$ cat src/rtl/base_req_hold_if.sv
// ----------------------------------------------------------------------------
// base_req_hold_if : request/grant bundle between requesters and the encoder.
// Revision: 1.0
// ----------------------------------------------------------------------------
`default_nettype none

interface base_req_hold_if #(
  parameter int WAYS = 2
);
  logic [0:WAYS-1] i_v;
  logic [0:WAYS-1] o_r;
  logic [0:WAYS-1] o_req;
  logic [0:WAYS-1] i_gnt;
  logic [0:WAYS-1] o_done;
  logic            o_any;
  logic            o_err;

  modport master (
    output i_v, i_gnt,
    input  o_r, o_req, o_done, o_any, o_err
  );

  modport slave (
    input  i_v, i_gnt,
    output o_r, o_req, o_done, o_any, o_err
  );
endinterface

`default_nettype wire

$ cat src/rtl/base_req_hold.sv
// ----------------------------------------------------------------------------
// base_req_hold : per-way outstanding-request counters feeding a priority
//                 encoder, retiring one request per grant, sticky error flag.
// Revision: 1.0
// ----------------------------------------------------------------------------
`default_nettype none

module base_req_hold #(
  parameter int WAYS = 2,
  parameter int CNTW = 2
) (
  input  wire logic         clk,
  input  wire logic         reset,
  base_req_hold_if.slave    bus
);

  localparam logic [CNTW-1:0] c_max = '1;

  logic [CNTW-1:0] cnt_q [WAYS];
  logic [CNTW-1:0] cnt_d [WAYS];
  logic [0:WAYS-1] done_q;
  logic            err_q;

  logic [0:WAYS-1] w_rdy;
  logic [0:WAYS-1] w_req;
  logic [0:WAYS-1] w_inc;
  logic [0:WAYS-1] w_dec;
  logic            w_ovf;
  logic            w_idle;
  logic            w_multi;

  for (genvar w = 0; w < WAYS; w++) begin : g_way
    assign w_rdy[w] = (cnt_q[w] != c_max);
    assign w_req[w] = (cnt_q[w] != '0);
  end

  assign w_inc   = bus.i_v & w_rdy;
  assign w_dec   = bus.i_gnt & w_req;
  assign w_ovf   = |(bus.i_v & ~w_rdy);
  assign w_idle  = |(bus.i_gnt & ~w_req);
  assign w_multi = ($countones(bus.i_gnt) > 1);

  // Simultaneous accept and retire on one way cancel out.
  always_comb begin
    for (int w = 0; w < WAYS; w++) begin
      cnt_d[w] = cnt_q[w];
      if (w_inc[w] && !w_dec[w]) begin
        cnt_d[w] = cnt_q[w] + CNTW'(1);
      end else if (!w_inc[w] && w_dec[w]) begin
        cnt_d[w] = cnt_q[w] - CNTW'(1);
      end
    end
  end

  always_ff @(posedge clk) begin
    if (reset) begin
      for (int w = 0; w < WAYS; w++) begin
        cnt_q[w] <= '0;
      end
      done_q <= '0;
      err_q  <= 1'b0;
    end else begin
      for (int w = 0; w < WAYS; w++) begin
        cnt_q[w] <= cnt_d[w];
      end
      done_q <= w_dec;
      err_q  <= err_q | w_ovf | w_idle | w_multi;
    end
  end

  assign bus.o_r    = w_rdy;
  assign bus.o_req  = w_req;
  assign bus.o_any  = |w_req;
  assign bus.o_done = done_q;
  assign bus.o_err  = err_q;

endmodule

`default_nettype wire

$ cat src/flat_wrapper.sv
// flat-port wrapper written by rule: the top's interface ports become plain ports
module base_req_hold_flat 
#(
  parameter int WAYS = 2,
  parameter int CNTW = 2
)
  (clk, reset, bus_i_v, bus_i_gnt, bus_o_r, bus_o_req, bus_o_done, bus_o_any, bus_o_err);
  base_req_hold_if #(.WAYS(WAYS)) bus_i ();
  input  wire logic clk;
  input  wire logic reset;
  input wire logic [$bits(bus_i.i_v)-1:0] bus_i_v;
  input wire logic [$bits(bus_i.i_gnt)-1:0] bus_i_gnt;
  output wire logic [$bits(bus_i.o_r)-1:0] bus_o_r;
  output wire logic [$bits(bus_i.o_req)-1:0] bus_o_req;
  output wire logic [$bits(bus_i.o_done)-1:0] bus_o_done;
  output wire logic [$bits(bus_i.o_any)-1:0] bus_o_any;
  output wire logic [$bits(bus_i.o_err)-1:0] bus_o_err;
  assign bus_i.i_v = bus_i_v;
  assign bus_i.i_gnt = bus_i_gnt;
  assign bus_o_r = bus_i.o_r;
  assign bus_o_req = bus_i.o_req;
  assign bus_o_done = bus_i.o_done;
  assign bus_o_any = bus_i.o_any;
  assign bus_o_err = bus_i.o_err;
  base_req_hold #(.WAYS(WAYS), .CNTW(CNTW)) u_core (.clk(clk), .reset(reset), .bus(bus_i));
endmodule
$ cat config.mk
export PLATFORM = ihp-sg13g2
export DESIGN_NAME = base_req_hold_flat
export DESIGN_NICKNAME = d
export VERILOG_FILES = /design/src/rtl/base_req_hold_if.sv /design/src/rtl/base_req_hold.sv /design/src/flat_wrapper.sv
export SDC_FILE = /design/constraint.sdc
export NUM_CORES = 1
export LEC_CHECK = 0
export ABC_CLOCK_PERIOD_IN_PS = 800
export BUFFER_PORTS_ARGS = -buffer_cell sg13g2_buf_2
export CAP_MARGIN = 20
export CORE_AREA = 30 30 93 96
export CTS_BUF_LIST = sg13g2_buf_2
export DETAILED_ROUTE_END_ITERATION = 6
export DIE_AREA = 0 0 123 126
export GPL_TIMING_DRIVEN = 0
export PLACE_DENSITY_LB_ADDON = 0.08
export REMOVE_ABC_BUFFERS = 1
export SLEW_MARGIN = 20
export SYNTH_ARGS = -nofsm -noshare
export SYNTH_HDL_FRONTEND = slang
export SYNTH_SLANG_ARGS = --single-unit
$ cat constraint.sdc
create_clock -name clk -period 0.8 [get_ports clk]
set_input_delay 0.16 -clock clk [delete_from_list [all_inputs] [get_ports clk]]
set_output_delay 0.16 -clock clk [all_outputs]
set_load 0.005 [all_outputs]
==> results.sh, run 1 <==
export IMPL_num_vias=394
export IMPL_leakage_nw=188
export IMPL_io_pin_count=14
export IMPL_grt_pass1_vias=414
export IMPL_h_tree_depth=1
export IMPL_ys_flop_type="dfrbpq_1"
export IMPL_io_buffers=13
export IMPL_seq_power_share_pct=64.0
export IMPL_yosysSeqAreaShare_pct=48.7
export IMPL_n_tap_cell=0
export IMPL_ys_top_cells_by_area="dfrbpq_1 (49%), nor3_1 (7.7%), o21ai_1 (7.7%)"
export IMPL_clkPwrFrac_pct=21.1
export IMPL_critical_path_class="reg -> out"
export IMPL_drt_iter0_markers=9
export IMPL_synth_top_area_share_pct=48.7
export IMPL_yosys_top_cells_count="dfrbpq_1 (7), inv_1 (7), nor3_1 (6), o21ai_1 (6)"
export IMPL_synth_avg_cell_area_um2=14.4
export IMPL_area_delta_synth_final_pct=40.5
export IMPL_p_comb_share_pct=14.9
export IMPL_max_stage_delay_ps=220
export IMPL_core_mm2=0.00401
export IMPL_antenna_found_initial=0
export IMPL_grt_first_pass_wirelength_um=2500
export IMPL_numClockSinks=7
export IMPL_yosysUniqueCellTypes=17
export IMPL_drtAntennaViolNets=0
export IMPL_grt_max_degree=8
export IMPL_syn_area_um2=704
export IMPL_hold_violations=0
export IMPL_cp_required_ps=640
export IMPL_final_min_clock_period_ps=764
export IMPL_cts_clk_slew_worst_paths_ps=50
export IMPL_die_w_um=123
export IMPL_hold_ws_ps=174
export IMPL_cp_max_fo=6
export IMPL_totalWireLength_um=1670
export IMPL_critical_path_slowest_cell="dfrbpq_2"
export IMPL_cts_tree="done"
export IMPL_drcViolationCount=0
export IMPL_finalSetupViolations=0
export IMPL_syn_inst=49
export IMPL_tightest_slew_ps=119
export IMPL_routed_via_density=4.86
export IMPL_rows=17
export IMPL_die_y_um=126
export IMPL_hp_class="in -> reg"
export IMPL_firstDrtPassIters=3
export IMPL_synth_seq_cells=7
export IMPL_dieArea_mm2=0.0155
export IMPL_maxCapViolCount=0
export IMPL_final_core_util_pct=24.7
export IMPL_rsz0062_at_grt="true"
export IMPL_p_sw_uw=161
export IMPL_fin_crit_sh_pct=95.4
export IMPL_gp_congestion=0.484
export IMPL_start_util_pct=17.6
export IMPL_ys_warn_count=1
export IMPL_p_int_uw=633
export IMPL_clock_fmax_mhz=1310
export IMPL_routedWlPerCell_um=20.6
export IMPL_start_kind="flop"
export IMPL_cts_hold_buf=0
export IMPL_hpwl_um=1280
export IMPL_grt_overflow=0
export IMPL_worstPathCellList="nor2_2 > nand2_2 > buf_2"
export IMPL_status="finished clean"
export IMPL_drive_gt1_share_pct=39.5
export IMPL_critPathArrivalTime_ps=600
export IMPL_clockBufferDepth=2
export IMPL_synth_largest_area_cell="dfrbpq_1"
export IMPL_ir_worst_vdd_mv=2.80
export IMPL_p_sw_share_pct=20.2
export IMPL_groute_usage_overall_pct=1.58
export IMPL_fanout_violations=0
export IMPL_final_nets=88
export IMPL_antenna_cells=0
export IMPL_slew_headroom_pct=95.3
export IMPL_insertion_delay_ps=160
export IMPL_clock_skew_ps=3.84
export IMPL_cts_root_buf="buf_2"
export IMPL_powerDensity_mw_per_mm2=803
export IMPL_slew_violations=0
export IMPL_numCtsBuffers=3
export IMPL_worst_setup_path_end_kind="output port"
power groups by stage:
stage | Sequential, mW | Combinational (mW) | Clock (mW)
2_1_floorplan | 0.513 | 0.0484 | 0
3_3_place_gp | 0.515 | 0.0973 | 0
3_5_place_dp | 0.515 | 0.0960 | 0
4_1_cts | 0.508 | 0.113 | 0.175
5_1_grt | 0.509 | 0.133 | 0.197
6_report | 0.509 | 0.118 | 0.168
worst max-delay path, delay by kind of cell (launching register included):
| family | cells | cell delay [ps] |
|---|---|---|
| flip-flops | 1 | 220 |
| AND/OR/NAND/NOR | 2 | 150 |
| buffers and inverters | 1 | 80 |
cells in the final DEF, fill, tap and decap left out, types with 2 or more instances in the layout:
cell / count
buf_2: 19
inv_1: 8
tiehi: 7
o21ai_1: 6
nor3_1: 6
buf_1: 6
a21oi_1: 4
nor2_1: 4
dfrbpq_2: 4
dfrbpq_1: 3
nor2_2: 2
nand2_2: 2
nor2b_2: 2
a21oi_2: 2
what timing repair did:
| item | 4_1_cts | 5_1_grt |
|---|---|---|
| setup buffers | 7 | 2 |
| pin swaps | 2 | 5 |
| gates resized for setup | 5 | 3 |
| endpoints found under the setup margin | 4 | 5 |
| endpoints found under the hold margin | 0 | 0 |
sequential cells by signal, summed over array words and instances (netlist names):
register / cells
u_core.cnt_q: 4
u_core.bus.o_done: 2
u_core.bus.o_err: 1
layer usage:
metal   global-route usage (%)  share of wire (%)  routed length [um]
Metal2                    4.03                 56                 935
Metal3                    2.50                 44                 731
Metal4                       0                  0                   0
Metal5                       0                  0                   0
cell families (layout without fill, tap and decap cells):
logic type             count (synthesis)  in the layout  synth area share, %
other                                  1              7                 1.03
AO/OA/AOI/OAI                         13             13                 18.3
AND/OR/NAND/NOR                       20             20                 25.5
flip-flops                             7              7                 48.7
buffers and inverters                  8             34                 6.44
layout make-up:
class | instances | area, um2
inverters | 8 | 45.4
fillers | 304 | 3020
tie cells | 7 | 50.8
multi-input cells | 33 | 321
clock buffers | 3 | 27.2
flip-flops and latches | 7 | 350
repair buffers | 22 | 189
clock inverters | 1 | 5.44
metrics by stage:
stage	cell area, um2	power (mW)	worst slack, ps	setup TNS (ps)	std cells
6_report	989	0.794	36.5	0	81
5_1_grt	989	0.838	-24.5	-38.1	81
4_1_cts	963	0.797	4.60	0	79
3_5_place_dp	865	0.611	70.2	0	68
3_3_place_gp	865	0.613	71.3	0	68
2_1_floorplan	748	0.561	167	0	55
worst paths after layout:
check,endpoint,depth (start not counted),startpoint,slack [ps]
setup / recovery,bus_o_any,3,u_core.cnt_q[0][2],40
hold / removal,u_core.cnt_q[0][0],2,reset,170
setup reg to reg,u_core.bus.o_err,5,u_core.cnt_q[0][2],40
hold reg to reg,u_core.cnt_q[0][1],3,u_core.cnt_q[0][1],400
Power figures use the tool's default switching activity.
==> run 2: changes to the inputs <==
--- a/config.mk
+++ b/config.mk
@@ -15,6 +15,7 @@
 export GPL_TIMING_DRIVEN = 0
 export PLACE_DENSITY_LB_ADDON = 0.08
 export REMOVE_ABC_BUFFERS = 1
+export SETUP_SLACK_MARGIN = 0.5
 export SLEW_MARGIN = 20
 export SYNTH_ARGS = -nofsm -noshare
 export SYNTH_HDL_FRONTEND = slang
==> run 2 against run 1 <==
Effect of this change: total power up 3.5%; wire length up 6.8%; sequential share of layout area down 3.9 points; via count up 1.5%; largest power group unchanged; fmax about the same; final cell count up 4.9%; first-iteration DRC count up 89%; sequential cell count unchanged; final area up 12%.
==> results.sh, run 2 (synthesis results as in run 1) <==
export IMPL_status="finished clean"
export IMPL_ir_worst_vdd_mv=3.23
export IMPL_cp_required_ps=640
export IMPL_final_nets=92
export IMPL_hp_class="in -> reg"
export IMPL_totalWireLength_um=1780
export IMPL_tns_ps=0
export IMPL_hold_ws_ps=195
export IMPL_critical_path_class="reg -> out"
export IMPL_cts_clk_slew_worst_paths_ps=50
export IMPL_tightest_slew_ps=118
export IMPL_core_mm2=0.00401
export IMPL_routedWlPerCell_um=21.0
export IMPL_layout_common_cells="buf_2 (20), inv_1 (7), buf_1 (7), tiehi (7)"
export IMPL_finalSetupViolations=0
export IMPL_fanout_violations=0
export IMPL_slew_violations=0
export IMPL_powerDensity_mw_per_mm2=741
export IMPL_cp_max_fo=4
export IMPL_dieArea_mm2=0.0155
export IMPL_numClockSinks=7
export IMPL_cts_root_buf="buf_2"
export IMPL_critPathArrivalTime_ps=600
export IMPL_io_buffers=13
export IMPL_num_vias=400
export IMPL_grt_max_degree=8
export IMPL_drt_iter0_markers=17
export IMPL_fin_crit_sh_pct=95.4
export IMPL_grt_first_pass_wirelength_um=2580
export IMPL_h_tree_depth=1
export IMPL_hp_start="bus_i_gnt[1]"
export IMPL_n_tap_cell=0
export IMPL_crit_start="u_core.cnt_q[0][0]"
export IMPL_place_inst=68
export IMPL_slew_headroom_pct=95.3
export IMPL_antenna_found_initial=0
export IMPL_numCtsBuffers=3
export IMPL_grt_overflow=0
export IMPL_insertion_delay_ps=160
export IMPL_instances_no_fill=85
export IMPL_die_w_um=123
export IMPL_final_min_clock_period_ps=763
export IMPL_gp_congestion=0.484
export IMPL_wl_metal4_um=4
export IMPL_hpwl_um=1280
export IMPL_drtAntennaViolNets=0
export IMPL_hold_violations=0
export IMPL_start_kind="flop"
export IMPL_io_pin_count=14
export IMPL_clockBufferDepth=2
export IMPL_rr_startpoint="u_core.cnt_q[0][2]"
export IMPL_start_util_pct=17.6
export IMPL_antenna_cells=0
export IMPL_mostFrequentLayoutCell="buf_2"
export IMPL_groute_usage_overall_pct=1.62
export IMPL_drive_gt1_share_pct=51.8
export IMPL_wl_metal2_um=1040
export IMPL_worst_setup_path_end_kind="output port"
export IMPL_final_core_util_pct=27.7
export IMPL_clock_skew_ps=2.37
export IMPL_die_y_um=126
export IMPL_maxCapViolCount=0
export IMPL_area_delta_synth_final_pct=57.7
export IMPL_firstDrtPassIters=4
export IMPL_drcViolationCount=0
export IMPL_clock_fmax_mhz=1310
export IMPL_routed_via_density=4.71
export IMPL_totalPowerFinal_uw=822
export IMPL_largest_reg_flops=4
export IMPL_top_register="u_core.cnt_q"
export IMPL_wl_metal3_um=734
export IMPL_rsz0062_at_grt="true"
export IMPL_leakage_nw=184
export IMPL_grt_pass1_vias=430
export IMPL_cts_tree="done"
export IMPL_rows=17
==> run 2: final timing paths <==
| kind | slack, ps | end | cells after the start |
|---|---|---|---|
| max | 40 | bus_o_any | 3 |
| max reg2reg | 70 | u_core.bus.o_err | 5 |
| min | 190 | u_core.bus.o_done[0] | 3 |
| min reg2reg | 410 | u_core.cnt_q[0][3] | 3 |
==> run 2: routing by layer <==
metal,global-route usage [%],share of wire (%),vias to the layer above
Metal1,-,-,230
Metal2,4.15,59,168
Metal3,2.54,41,2
Metal4,0,0.22,0
Metal5,0,0,-
==> run 2: layout make-up <==
class / count / area (um2)
multi-input combinational: 33 / 374
sequential: 7 / 350
tie: 7 / 50.8
clock buffer: 3 / 27.2
clock inverter: 1 / 5.44
inverter: 8 / 50.8
timing repair buffer: 26 / 252
fill: 295 / 2900
==> run 2: stage by stage <==
stage / setup WS (ps) / cell area, um2
finish: 36.7 / 1110
global route: -19.4 / 1110
CTS: 25.3 / 992
detailed placement: 70.2 / 865
global placement: 71.3 / 865
floorplan: 167 / 748
==> run 2: repair_timing <==
item	4_1_cts	5_1_grt
pin swaps	6	8
hold buffers	0	0
setup buffers	10	3
gates resized for setup	6	17
endpoints found under the setup margin	15	15
endpoints found under the hold margin	0	0
==> run 2: report_power, final <==
part	internal, mW	total (mW)	switching (mW)
logic	0.0730	0.146	0.0733
clock network	0.0780	0.168	0.0898
registers	0.499	0.508	0.00921
total	0.650	0.822	0.172
==> run 2: critical path: stages (launching register included) <==
cell and delay (ps):
dfrbpq_2 210, nor2_2 100, nand2_2 60, buf_2 80
